<file path="config.mk">
export PLATFORM = asap7
export DESIGN_NAME = dut_launcher
export DESIGN_NICKNAME = d
export VERILOG_FILES = /design/src/rtl/dut_launcher.sv
export SDC_FILE = /design/constraint.sdc
export NUM_CORES = 1
export LEC_CHECK = 0
export BUFFER_PORTS_ARGS = -buffer_cell BUFx2_ASAP7_75t_R
export CAP_MARGIN = 40
export CORE_AREA = 1.2 1.2 11.4 11.6
export CORNER = TC
export DETAILED_ROUTE_END_ITERATION = 8
export DIE_AREA = 0 0 12.6 12.8
export GPL_TIMING_DRIVEN = 1
export HOLD_SLACK_MARGIN = 5.0
export PLACE_DENSITY = 0.86
export SLEW_MARGIN = 20
export SYNTH_ARGS = -nofsm -noshare
export SYNTH_HDL_FRONTEND = slang
export SYNTH_SLANG_ARGS = --single-unit
</file>
<file path="constraint.sdc">
# times in ps, capacitances in fF
create_clock -name clk -period 799 [get_ports clk]
set_clock_uncertainty 20 [all_clocks]
set_input_delay 159.8 -clock clk [delete_from_list [all_inputs] [get_ports clk]]
set_output_delay 159.8 -clock clk [all_outputs]
set_load 3 [all_outputs]
</file>
<file path="src/rtl/dut_launcher.sv">
// dut_launcher: initiator side of the req/ack program-launch handshake.
// Each start runs NUM_JOBS jobs back to back. Every job preloads a data
// memory window with an LFSR byte pattern, pulses req, and then waits for
// ack while counting cycles.
// Optional watchdog: define DUT_LAUNCHER_TIMEOUT_EN to abort a job whose WAIT
// count reaches TIMEOUT without an ack. With the macro undefined, WAIT has no
// limit, ERR is unreachable and timeout stays 0.
module dut_launcher #(
  parameter int         NUM_JOBS   = 3,
  parameter logic [7:0] LOAD_BASE  = 8'h00,
  parameter int         LOAD_LEN   = 64,
  parameter int         REQ_CYCLES = 2,
  parameter int         TIMEOUT    = 4095,
  parameter int         CNT_W      = 12,
  parameter logic [7:0] SEED       = 8'hA5
) (
  input  logic             clk,
  input  logic             init,
  input  logic             start,
  input  logic             ack,
  output logic             req,
  output logic             mem_wen,
  output logic [7:0]       mem_addr,
  output logic [7:0]       mem_in,
  output logic             busy,
  output logic             done,
  output logic             timeout,
  output logic [3:0]       job_idx,
  output logic [CNT_W-1:0] last_cycles
);

`ifdef DUT_LAUNCHER_TIMEOUT_EN
  localparam bit WDOG_EN = 1'b1;
`else
  localparam bit WDOG_EN = 1'b0;
`endif

  typedef enum logic [2:0] {
    IDLE,
    LOAD,
    REQ,
    WAIT,
    DONE,
    ERR
  } state_t;

  // A zero-length window skips LOAD entirely.
  localparam bit               LEN_ZERO  = (LOAD_LEN == 0);
  localparam logic [8:0]       LOAD_END  = 9'(LOAD_LEN);
  localparam logic [15:0]      REQ_LAST  = 16'(REQ_CYCLES);
  localparam logic [3:0]       LAST_JOB  = 4'(NUM_JOBS - 1);
  localparam logic [CNT_W-1:0] CNT_MAX   = '1;
  // A TIMEOUT the saturating counter can never reach disables the abort.
  localparam bit               TO_REACH  = (TIMEOUT >= 1) &&
                                           (longint'(TIMEOUT) <= ((longint'(1) << CNT_W) - 1));
  localparam logic [CNT_W-1:0] TO_VAL    = CNT_W'(TIMEOUT);

  state_t           state;
  logic [7:0]       lfsr;
  logic [8:0]       byte_cnt;
  logic [15:0]      req_cnt;
  logic [CNT_W-1:0] wait_cnt;
  logic             wdog_hit;

  function automatic logic [7:0] lfsr_next(input logic [7:0] v);
    return {v[6:0], v[7] ^ v[5] ^ v[4] ^ v[3]};
  endfunction

  // Watchdog fires when the WAIT count sits at TIMEOUT; ack still has priority.
  always_comb begin
    wdog_hit = WDOG_EN && TO_REACH && (wait_cnt == TO_VAL);
  end

  // Launcher sequencer: state, counters, LFSR and every registered output.
  always_ff @(posedge clk or posedge init) begin
    if (init) begin
      state       <= IDLE;
      lfsr        <= SEED;
      byte_cnt    <= '0;
      req_cnt     <= '0;
      wait_cnt    <= '0;
      req         <= 1'b0;
      mem_wen     <= 1'b0;
      mem_addr    <= '0;
      mem_in      <= '0;
      busy        <= 1'b0;
      done        <= 1'b0;
      timeout     <= 1'b0;
      job_idx     <= '0;
      last_cycles <= '0;
    end else begin
      case (state)
        IDLE, DONE, ERR: begin
          if (start) begin
            done    <= 1'b0;
            timeout <= 1'b0;
            job_idx <= '0;
            busy    <= 1'b1;
            if (LEN_ZERO) begin
              state   <= REQ;
              lfsr    <= SEED;
              req     <= 1'b1;
              req_cnt <= 16'd1;
            end else begin
              state    <= LOAD;
              mem_wen  <= 1'b1;
              mem_addr <= LOAD_BASE;
              mem_in   <= SEED;
              lfsr     <= lfsr_next(SEED);
              byte_cnt <= 9'd1;
            end
          end
        end

        LOAD: begin
          if (byte_cnt == LOAD_END) begin
            state    <= REQ;
            mem_wen  <= 1'b0;
            mem_addr <= '0;
            mem_in   <= '0;
            req      <= 1'b1;
            req_cnt  <= 16'd1;
          end else begin
            mem_addr <= LOAD_BASE + byte_cnt[7:0];
            mem_in   <= lfsr;
            lfsr     <= lfsr_next(lfsr);
            byte_cnt <= byte_cnt + 9'd1;
          end
        end

        REQ: begin
          if (req_cnt >= REQ_LAST) begin
            state    <= WAIT;
            req      <= 1'b0;
            wait_cnt <= CNT_W'(1);
          end else begin
            req_cnt <= req_cnt + 16'd1;
          end
        end

        WAIT: begin
          if (ack) begin
            last_cycles <= wait_cnt;
            if (job_idx == LAST_JOB) begin
              state <= DONE;
              busy  <= 1'b0;
              done  <= 1'b1;
            end else begin
              job_idx <= job_idx + 4'd1;
              if (LEN_ZERO) begin
                state   <= REQ;
                req     <= 1'b1;
                req_cnt <= 16'd1;
              end else begin
                state    <= LOAD;
                mem_wen  <= 1'b1;
                mem_addr <= LOAD_BASE;
                mem_in   <= lfsr;
                lfsr     <= lfsr_next(lfsr);
                byte_cnt <= 9'd1;
              end
            end
          end else if (wdog_hit) begin
            state   <= ERR;
            busy    <= 1'b0;
            timeout <= 1'b1;
          end else if (wait_cnt != CNT_MAX) begin
            wait_cnt <= wait_cnt + CNT_W'(1);
          end
        end

        default: begin
          state <= IDLE;
        end
      endcase
    end
  end

endmodule

</file>
==> impl_metrics.tcl, run 1 <==
set metrics [dict create \
    outcome "complete, no violations" \
    start_util_pct 59.56 \
    synthAdderAreaFrac_pct 0 \
    path_clk_slew_ps 42 \
    avgSynthCellArea_um2 0.1541 \
    synthDominantCellAreaShare_pct 52.72 \
    path_class "reg2reg" \
    dieArea_um2 161.3 \
    yosysWarnings 1 \
    synth.most_common_cell "DFFASRHQNx1" \
    power.density_mw_per_mm2 7439 \
    cts-root-buf "BUFx2" \
    num_rows 37 \
    synth_area_leader_cell "DFFASRHQNx1" \
    cts_buffer_depth 2 \
    power_leakage_nw 43.30 \
    synthCells 392 \
    instances_no_fill 584 \
    synth_seq_cells 84 \
    slew_headroom_pct 48.43 \
    grtUsageTotal_pct 8.002 \
    fp.dieH_um 12.80 \
    core_um2 101.4 \
    placedCellCount 568 \
    synth.area.top_cells "DFFASRHQNx1, OAI22x1, OA21x2" \
    route.m4.wl_um 89 \
    drive_gt1_share_pct 21.96 \
    finalMaxSlewViolations 0 \
    hpwl_um 726.5 \
    placed_area_um2 67.16 \
    whs_ps 33.24 \
    total_power_mw 0.5113 \
    required_ps 826 \
    critPathMaxFanout 12 \
    fin_crit_sh_pct 50.64 \
    worstMarginPinSlew_ps 165.0 \
    cap_violations 0 \
    die_w_um 12.60 \
    ys_seq_area_share_pct 52.72 \
    wl_m3_um 520 \
    drc_errors 0 \
    post_cts_resized 0 \
    clock_sinks 84 \
    synthTopCellsByCount "DFFASRHQNx1, INVx1, NAND2x1, NOR2x1, OA21x2" \
    cp_cell_sequence "AND3x1 -> AND5x1 -> AND3x1 -> NOR2x1 -> OR4x1 -> AOI21x1" \
    start_kind "flop" \
    fmax_mhz 2472 \
    crit_arrival_ps 432 \
    wl_per_cell_um 1.731 \
    worst-path-buf-inv 0 \
    pin_count 41 \
    cts_tree "done" \
    grt_max_degree 67 \
    grt_overflow_total 0 \
    max_stage_delay_ps 88 \
    drtAntennaViolNets 0 \
    setup_tns_ps 0 \
    numPortBuffers 39 \
    wl_m2_um 374 \
    crit_top_cell "AND3x1" \
    drt-pass1-iter-count 4 \
    synth-async-reset-ratio_pct 100.0 \
    vias 3928 \
    dr.first_iter.drc_count 125 \
    regArea_um2 31.84 \
    via_per_inst 6.726 \
    dominantRegCellSynth "DFFASRHQNx1" \
    cts_buffers 9 \
    setup_viol 0 \
    antenna_cells 0 \
    multiInputGateArea_um2 23.94 \
    syn_to_final_growth_pct 13.78 \
    clk_latency_ps 68 \
    crit_family "simple AND/OR/NAND/NOR gates" \
    hold_violations 0 \
    gp_congestion 0.5537 \
    critPathLaunch "byte_cnt[0]" \
    synthXorXnorAreaFrac_pct 0.7965 \
    postCtsSetupBuffers 0 \
    min_path_type "reg2reg" \
    vdd.ir_drop.worst_v 0.002777 \
    synth_comb_area_leader "compound AO/OA/AOI/OAI gates" \
    drt-total-wl_um 1011 \
    synth_cell_types 34 \
    grt_pass1_vias 3665 \
    synth_compound_area_share_pct 20.76 \
    regToRegStartpoint "byte_cnt[0]" \
    nFillCells 531 \
    min-delay-start "mem_in[7]" \
    nets 509 \
    cts_hold_buf 0 \
    grt_pass1_wl_um 1723 \
    cts.htree.levels 3 \
    synthSimpleGateAreaFrac_pct 18.08 \
    cpMaxStageDelayCell "DFFASRHQNx1" \
    end_kind "flop" \
    synth_area_um2 60.41 \
    rsz0062_at_grt "false" \
    fin_crit_ps 404.6 \
    stdcell_area_um2 68.73 \
]
registers in the layout (all words and copies together) (netlist names):
name	flops
mem_in	8
lfsr	8
wait_cnt	12
state	3
mem_wen	1
done	1
last_cycles	12
busy	1
mem_addr	8
req	1
req_cnt	16
job_idx	4
byte_cnt	9
power by group:
group	internal, mW	leakage, nW	switching (mW)
Sequential	0.149	13.4	0.0376
Clock	0.0275	1.83	0.0436
Combinational	0.101	28.0	0.153
per-stage QoR:
step / setup slack, ps / utilization [%]
after floorplan: 293.2 / -
after global placement: 364.3 / 66.22
after detailed placement: 356.5 / 66.22
after CTS: 393.8 / 67.77
after global routing: 381.6 / 67.77
final: 394.4 / 67.77
cells in the final DEF, fill, tap and decap left out, types with 5 or more instances in the layout:
master / count
AND2x2: 7
AND3x1: 10
AND4x1: 6
AO21x1: 21
AOI21x1: 16
BUFx2: 48
DFFASRHQNx1: 84
INVx1: 52
NAND2x1: 27
NOR2x1: 27
OA211x2: 5
OA21x2: 26
OAI21x1: 16
OAI22x1: 20
OR3x1: 16
OR4x1: 6
OR5x1: 5
TIEHIx1: 84
path summary, 6_finish.rpt:
kind	to	slack, ps	cells after the start
setup / recovery	req_cnt[11]	394	6
hold / removal	mem_in[7]	33	1
setup reg to reg	req_cnt[11]	394	6
hold reg to reg	mem_in[7]	33	1
max in group asynchronous	lfsr[7]	533	3
min in group asynchronous	last_cycles[1]	81	2
layout make-up:
type                            instances  share of cell area, %
Sequential cell                        84                  46.33
Tie cell                               85                  5.409
Clock inverter                          4                 0.5303
Clock buffer                           12                  1.761
Timing Repair Buffer                   40                  4.349
Inverter                               56                  3.649
Tap cell                               74                  3.140
Multi-Input combinational cell        229                  34.83
layer usage:
layer	up-vias	global-route usage [%]	part of all wire, %
M6	0	0	0
M7	-	0	0
M5	0	2.352	2.5
M1	1464	-	-
M4	40	2.491	8.8
M2	2191	17.80	37
M3	233	16.49	51
kinds of logic after synthesis:
kind of cell,Yosys count
buffers and inverters,77
other,2
DFF,84
and+or+nand+nor,117
xor gates and xnor gates,3
AOI/OAI and AO/OA,109
Power figures use the tool's default switching activity.
==> run 2, diff against run 1 <==
--- a/config.mk
+++ b/config.mk
@@ -5,15 +5,16 @@
 export SDC_FILE = /design/constraint.sdc
 export NUM_CORES = 1
 export LEC_CHECK = 0
+export ABC_AREA = 1
 export BUFFER_PORTS_ARGS = -buffer_cell BUFx2_ASAP7_75t_R
 export CAP_MARGIN = 40
-export CORE_AREA = 1.2 1.2 11.4 11.6
+export CORE_AREA = 1.2 1.2 12.7 12.9
 export CORNER = TC
 export DETAILED_ROUTE_END_ITERATION = 8
-export DIE_AREA = 0 0 12.6 12.8
+export DIE_AREA = 0 0 13.9 14.1
 export GPL_TIMING_DRIVEN = 1
 export HOLD_SLACK_MARGIN = 5.0
-export PLACE_DENSITY = 0.86
+export PLACE_DENSITY = 0.83
 export SLEW_MARGIN = 20
 export SYNTH_ARGS = -nofsm -noshare
 export SYNTH_HDL_FRONTEND = slang
==> constraint.sdc (replaced) <==
# times in ps, capacitances in fF
create_clock -name clk -period 330 [get_ports clk]
set_clock_uncertainty 20 [all_clocks]
set_input_delay 66 -clock clk [delete_from_list [all_inputs] [get_ports clk]]
set_output_delay 66 -clock clk [all_outputs]
set_load 3 [all_outputs]
==> run 2 against run 1 <==
  * Sequential cell count stayed put
  * Final area rose by 20%
  * Critical path depth rose by 1
  * Worst hold slack lost 18 ps
  * Die area is 22% higher
  * First-iteration DRC count is 20% lower
  * Cell count up 25%
  * Largest power group unchanged
==> impl_metrics.tcl, run 2 <==
set metrics [dict create \
    yosysWarnings 1 \
    vdd.ir_drop.worst_v 0.005461 \
    die_w_um 13.90 \
    synth.most_common_cell "DFFASRHQNx1" \
    placed_area_um2 80.37 \
    synthAdderAreaFrac_pct 0 \
    slew_headroom_pct 61.61 \
    start_util_pct 54.41 \
    wl_per_cell_um 1.595 \
    path_class "reg2reg" \
    synthXorXnorAreaFrac_pct 2.043 \
    clk_latency_ps 65 \
    regToRegStartpoint "state[1]" \
    post_cts_resized 0 \
    rsz0062_at_grt "false" \
    core_um2 129.8 \
    end_kind "flop" \
    grt_overflow_total 0 \
    ys_seq_area_share_pct 45.08 \
    hold_violations 0 \
    fin_util_pct 63.39 \
    drtAntennaViolNets 0 \
    critPathMaxFanout 12 \
    worstRegToRegCells 7 \
    cap_violations 0 \
    finalMaxSlewViolations 0 \
    stdcell_area_um2 82.29 \
    required_ps 358 \
    layout_common_cells "DFFASRHQNx1, TIEHIx1, INVx1" \
    synthSimpleGateAreaFrac_pct 25.68 \
    cts_buffers 9 \
    largest_register_ffs 16 \
    setup_tns_ps 0 \
    dieArea_um2 196.0 \
    use_m4_pct 2.318 \
    cts_tree "done" \
    vias 4502 \
    pin_count 41 \
    worstMarginPinSlew_ps 122.9 \
    fin_crit_sh_pct 95.22 \
    synth_area_um2 70.64 \
    drt-total-wl_um 1161 \
    cts_hold_buf 1 \
    synth_area_leader_cell "DFFASRHQNx1" \
    grt_pass1_wl_um 1961 \
    nets 643 \
    min_path_type "in2async" \
    synth_cell_types 32 \
    synth.area.top_cells "DFFASRHQNx1, OAI21x1, NOR2x1" \
    dr.first_iter.drc_count 100 \
    power_leakage_nw 57.89 \
    worstSetupEndpoint "wait_cnt[3]" \
    postCtsSetupBuffers 0 \
    fin_ws_ps 15.76 \
    cts-root-buf "BUFx4" \
    fin_crit_ps 314.2 \
    synth-async-reset-ratio_pct 100.0 \
    cts_buffer_depth 2 \
    synthTopCellsByCount "DFFASRHQNx1, INVx1, OAI21x1, NOR2x1, NAND2x1" \
    start_kind "flop" \
    grt_use_m2_pct 16.59 \
    synth_seq_cells 84 \
    drt-pass1-iter-count 4 \
    dp_slack_ps 17.21 \
    top_register "req_cnt" \
    syn_to_final_growth_pct 16.49 \
    drc_errors 0 \
    dominantRegCellSynth "DFFASRHQNx1" \
    top_regs "req_cnt x16, last_cycles x12, wait_cnt x12" \
    cts.htree.levels 3 \
    grt_max_degree 25 \
    clock_sinks 84 \
    path_clk_slew_ps 27 \
    gp_congestion 0.5422 \
    antenna_cells 0 \
    synth_comb_area_leader "simple AND/OR/NAND/NOR gates" \
    fmax_mhz 3182 \
    num_rows 42 \
    crit_arrival_ps 343 \
    use_m3_pct 16.59 \
    r2r_setup_slack_ps 16 \
    numPortBuffers 39 \
    synthCells 494 \
    hpwl_um 909.4 \
    grtUsageTotal_pct 7.700 \
    via_per_inst 6.184 \
    outcome "complete, no violations" \
    grt-busiest-layer "M2" \
    reg2reg_to "wait_cnt[3]" \
    avgSynthCellArea_um2 0.1430 \
    power.density_mw_per_mm2 14510 \
    synth_compound_area_share_pct 18.76 \
    setup_viol 0 \
    grt_pass1_vias 4321 \
    critPathLaunch "state[1]" \
    drive_gt1_share_pct 23.14 \
    synthDominantCellAreaShare_pct 45.08 \
    fp.dieH_um 14.10 \
]
==> run 2: per-stage QoR <==
stage / cells / hold WS (ps) / power (mW)
6_report: 728 / 15.07 / 1.194
5_1_grt: 728 / 14.30 / 1.240
4_1_cts: 728 / 17.10 / 1.199
3_5_place_dp: 711 / 37.08 / 1.005
3_3_place_gp: 711 / 35.72 / 0.9926
2_1_floorplan: 577 / 34.07 / 0.9156
==> run 2: worst min-delay path by stage <==
| stage | end | start | depth (start not counted) | slack [ps] |
|---|---|---|---|---|
| global route | mem_wen | init | 3 | 14 |
| finish | mem_wen | init | 3 | 15 |
| detailed placement | req_cnt[5] | req_cnt[5] | 1 | 37 |
| global placement | req_cnt[3] | req_cnt[3] | 1 | 36 |
| CTS | done | start | 3 | 17 |
| floorplan | mem_addr[1] | mem_addr[1] | 1 | 34 |
==> run 2: layer usage <==
layer,vias to the layer above,routed length [µm]
M7,-,0
M2,2514,434
M3,214,606
M4,35,93
M5,0,26
M1,1739,-
M6,0,0
==> run 2: power by group <==
group	total [mW]	internal, mW	switching, mW
combinational	0.655	0.211	0.444
sequential	0.342	0.299	0.0429
clock	0.197	0.0905	0.107
==> run 2: logic make-up (layout without fill, tap and decap cells) <==
kind of cell    Yosys count  count (layout)
simple gates            179             179
compound gates          118             118
buf+inv                 102             169
flops                    84              84
xor+xnor                  9               9
other cells               2              85
==> run 2: worst max-delay path, cell delays in order (launching register included) <==
cell and delay, ps:
DFFASRHQNx1 91, INVx3 25, AND3x1 52, OAI21x1 24
AOI21x1 18, BUFx6f 34, NAND2x2 15, NAND2x2 13
==> run 2: layout make-up <==
type	count	area [µm²]
Clock buffer	12	1.502
Clock inverter	4	0.3499
Fill cell	658	47.53
Inverter	81	3.703
Multi-Input combinational cell	306	32.83
Sequential cell	84	31.84
Tap cell	84	2.449
Tie cell	85	3.718
Timing Repair Buffer	72	5.890
==> run 3, diff against run 2 <==
--- a/config.mk
+++ b/config.mk
@@ -10,11 +10,12 @@
 export CAP_MARGIN = 40
 export CORE_AREA = 1.2 1.2 12.7 12.9
 export CORNER = TC
+export CTS_CLUSTER_DIAMETER = 30
 export DETAILED_ROUTE_END_ITERATION = 8
 export DIE_AREA = 0 0 13.9 14.1
 export GPL_TIMING_DRIVEN = 1
 export HOLD_SLACK_MARGIN = 5.0
-export PLACE_DENSITY = 0.83
+export PLACE_DENSITY = 0.8
 export SLEW_MARGIN = 20
 export SYNTH_ARGS = -nofsm -noshare
 export SYNTH_HDL_FRONTEND = slang
==> constraint.sdc (replaced) <==
# times in ps, capacitances in fF
create_clock -name clk -period 380 [get_ports clk]
set_clock_uncertainty 20 [all_clocks]
set_input_delay 76 -clock clk [delete_from_list [all_inputs] [get_ports clk]]
set_output_delay 76 -clock clk [all_outputs]
set_load 3 [all_outputs]
==> run 3 against run 2 <==
  * Sequential cell count stayed put
  * Worst hold slack better by 3.9 ps
  * Setup slack better by 7.6 ps
  * Wire length is 0.52% higher
  * Die area stayed put
  * Combinational power is 18% lower
  * Non-clock buffer count is 18 lower
  * Fmax is 12% lower
  * Sequential share of layout area is 0.85 points higher
==> impl_metrics.tcl, run 3 (same netlist as run 2, synthesis figures left out) <==
set metrics [dict create \
    layout_common_cells "DFFASRHQNx1, TIEHIx1, INVx1" \
    cpMaxStageDelayCell "DFFASRHQNx1" \
    r2r_setup_slack_ps 23 \
    cts-root-buf "BUFx4" \
    drtAntennaViolNets 0 \
    fin_ws_ps 23.32 \
    finalMaxSlewViolations 0 \
    grt_overflow_total 0 \
    max_stage_delay_ps 78 \
    top_register "req_cnt" \
    instances_no_fill 710 \
    critPathLaunch "state[2]" \
    total_power_mw 1.004 \
    power_leakage_nw 54.68 \
    slew_headroom_pct 49.22 \
    placedCellCount 694 \
    reg2reg_to "lfsr[7]" \
    cts_buffer_depth 2 \
    power.density_mw_per_mm2 12470 \
    drive_gt1_share_pct 20.93 \
    worstRegToRegCells 8 \
    cts_hold_buf 0 \
    outcome "complete, no violations" \
    fp.dieH_um 14.10 \
    gp_congestion 0.5174 \
    vias 4429 \
    hold_violations 0 \
    crit_family "simple AND/OR/NAND/NOR gates" \
    cap_violations 0 \
    cts_buffers 9 \
    clock_sinks 84 \
    dieArea_um2 196.0 \
    syn_to_final_growth_pct 13.97 \
    numPortBuffers 39 \
    grt_pass1_wl_um 2001 \
    largest_register_ffs 16 \
    die_w_um 13.90 \
    start_util_pct 54.41 \
    worst-path-buf-inv 2 \
    regToRegStartpoint "state[2]" \
    fin_crit_sh_pct 93.86 \
    fin_crit_ps 356.7 \
    crit_top_cell "NOR2x2" \
    start_kind "flop" \
    num_rows 42 \
    drc_errors 0 \
    setup_viol 0 \
    vdd.ir_drop.worst_v 0.003716 \
    drt-total-wl_um 1167 \
    top_regs "req_cnt x16, last_cycles x12, wait_cnt x12" \
    route.m4.wl_um 79 \
    grt-busiest-layer "M2" \
    dp_slack_ps 27.51 \
    required_ps 405 \
    stdcell_area_um2 80.51 \
    setup_tns_ps 0 \
    worstMarginPinSlew_ps 162.5 \
    cts.htree.levels 3 \
    use_m3_pct 16.67 \
    end_kind "flop" \
    drt-pass1-iter-count 3 \
    wl_m3_um 621 \
    path_clk_slew_ps 27 \
    wl_m2_um 437 \
    fmax_mhz 2804 \
    grt_pass1_vias 4280 \
    grt_use_m2_pct 17.25 \
    postCtsSetupBuffers 0 \
    hpwl_um 878.9 \
    core_um2 129.8 \
    post_cts_resized 0 \
    clk_latency_ps 65 \
    wl_per_cell_um 1.644 \
    min_path_type "in2async" \
    grt_max_degree 42 \
    dr.first_iter.drc_count 102 \
    via_per_inst 6.238 \
    cts_tree "done" \
    grtUsageTotal_pct 7.849 \
    antenna_cells 0 \
    nets 625 \
    crit_arrival_ps 382 \
    use_m4_pct 2.035 \
    cp_cell_sequence "INVx2 -> NOR2x2 -> NOR2x2 -> AOI22x1 -> NAND2x2 -> NOR2x2 -> INVx4 -> OAI21x1" \
    critPathMaxFanout 18 \
    path_class "reg2reg" \
    pin_count 41 \
    placed_area_um2 78.76 \
    rsz0062_at_grt "false" \
]
-- run 3: changes by cell type in the layout (fill, tap and decap cells not counted), sizes merged --
cell / change
BUF: -17
INV: -1
-- run 3: area by class of cell --
class | instances | area (µm²)
Multi-Input combinational cell | 306 | 32.83
Clock inverter | 3 | 0.2333
Tap cell | 84 | 2.449
Timing Repair Buffer | 54 | 4.214
Tie cell | 85 | 3.718
Sequential cell | 84 | 31.84
Fill cell | 706 | 49.31
Inverter | 81 | 3.703
Clock buffer | 13 | 1.516
-- run 3: worst max path at each step --
stage,endpoint,cells past startpoint
global route,mem_in[5],8
detailed placement,lfsr[6],8
global placement,mem_in[5],8
floorplan,wait_cnt[11],8
CTS,lfsr[6],8
finish,lfsr[7],8
-- run 3: power by group --
| group | total [mW] | switching [mW] | internal [mW] | leakage [nW] |
|---|---|---|---|---|
| combinational | 0.538 | 0.377 | 0.162 | 39.8 |
| clock | 0.163 | 0.0886 | 0.0748 | 2.11 |
| sequential | 0.302 | 0.0418 | 0.260 | 12.8 |
-- run 3: routing by layer --
layer / part of all wire, % / vias up
M6: 0 / 0
M5: 2.4 / 0
M2: 37 / 2501
M3: 53 / 194
M4: 6.8 / 31
M1: - / 1703
M7: 0 / -
-- run 3: metrics by stage --
step | hold WS [ps] | util, %
finish | 18.94 | 62.02
global route | 22.32 | 62.02
CTS | 22.86 | 62.02
detailed placement | 37.19 | 60.67
global placement | 36.17 | 60.67
floorplan | 34.07 | -
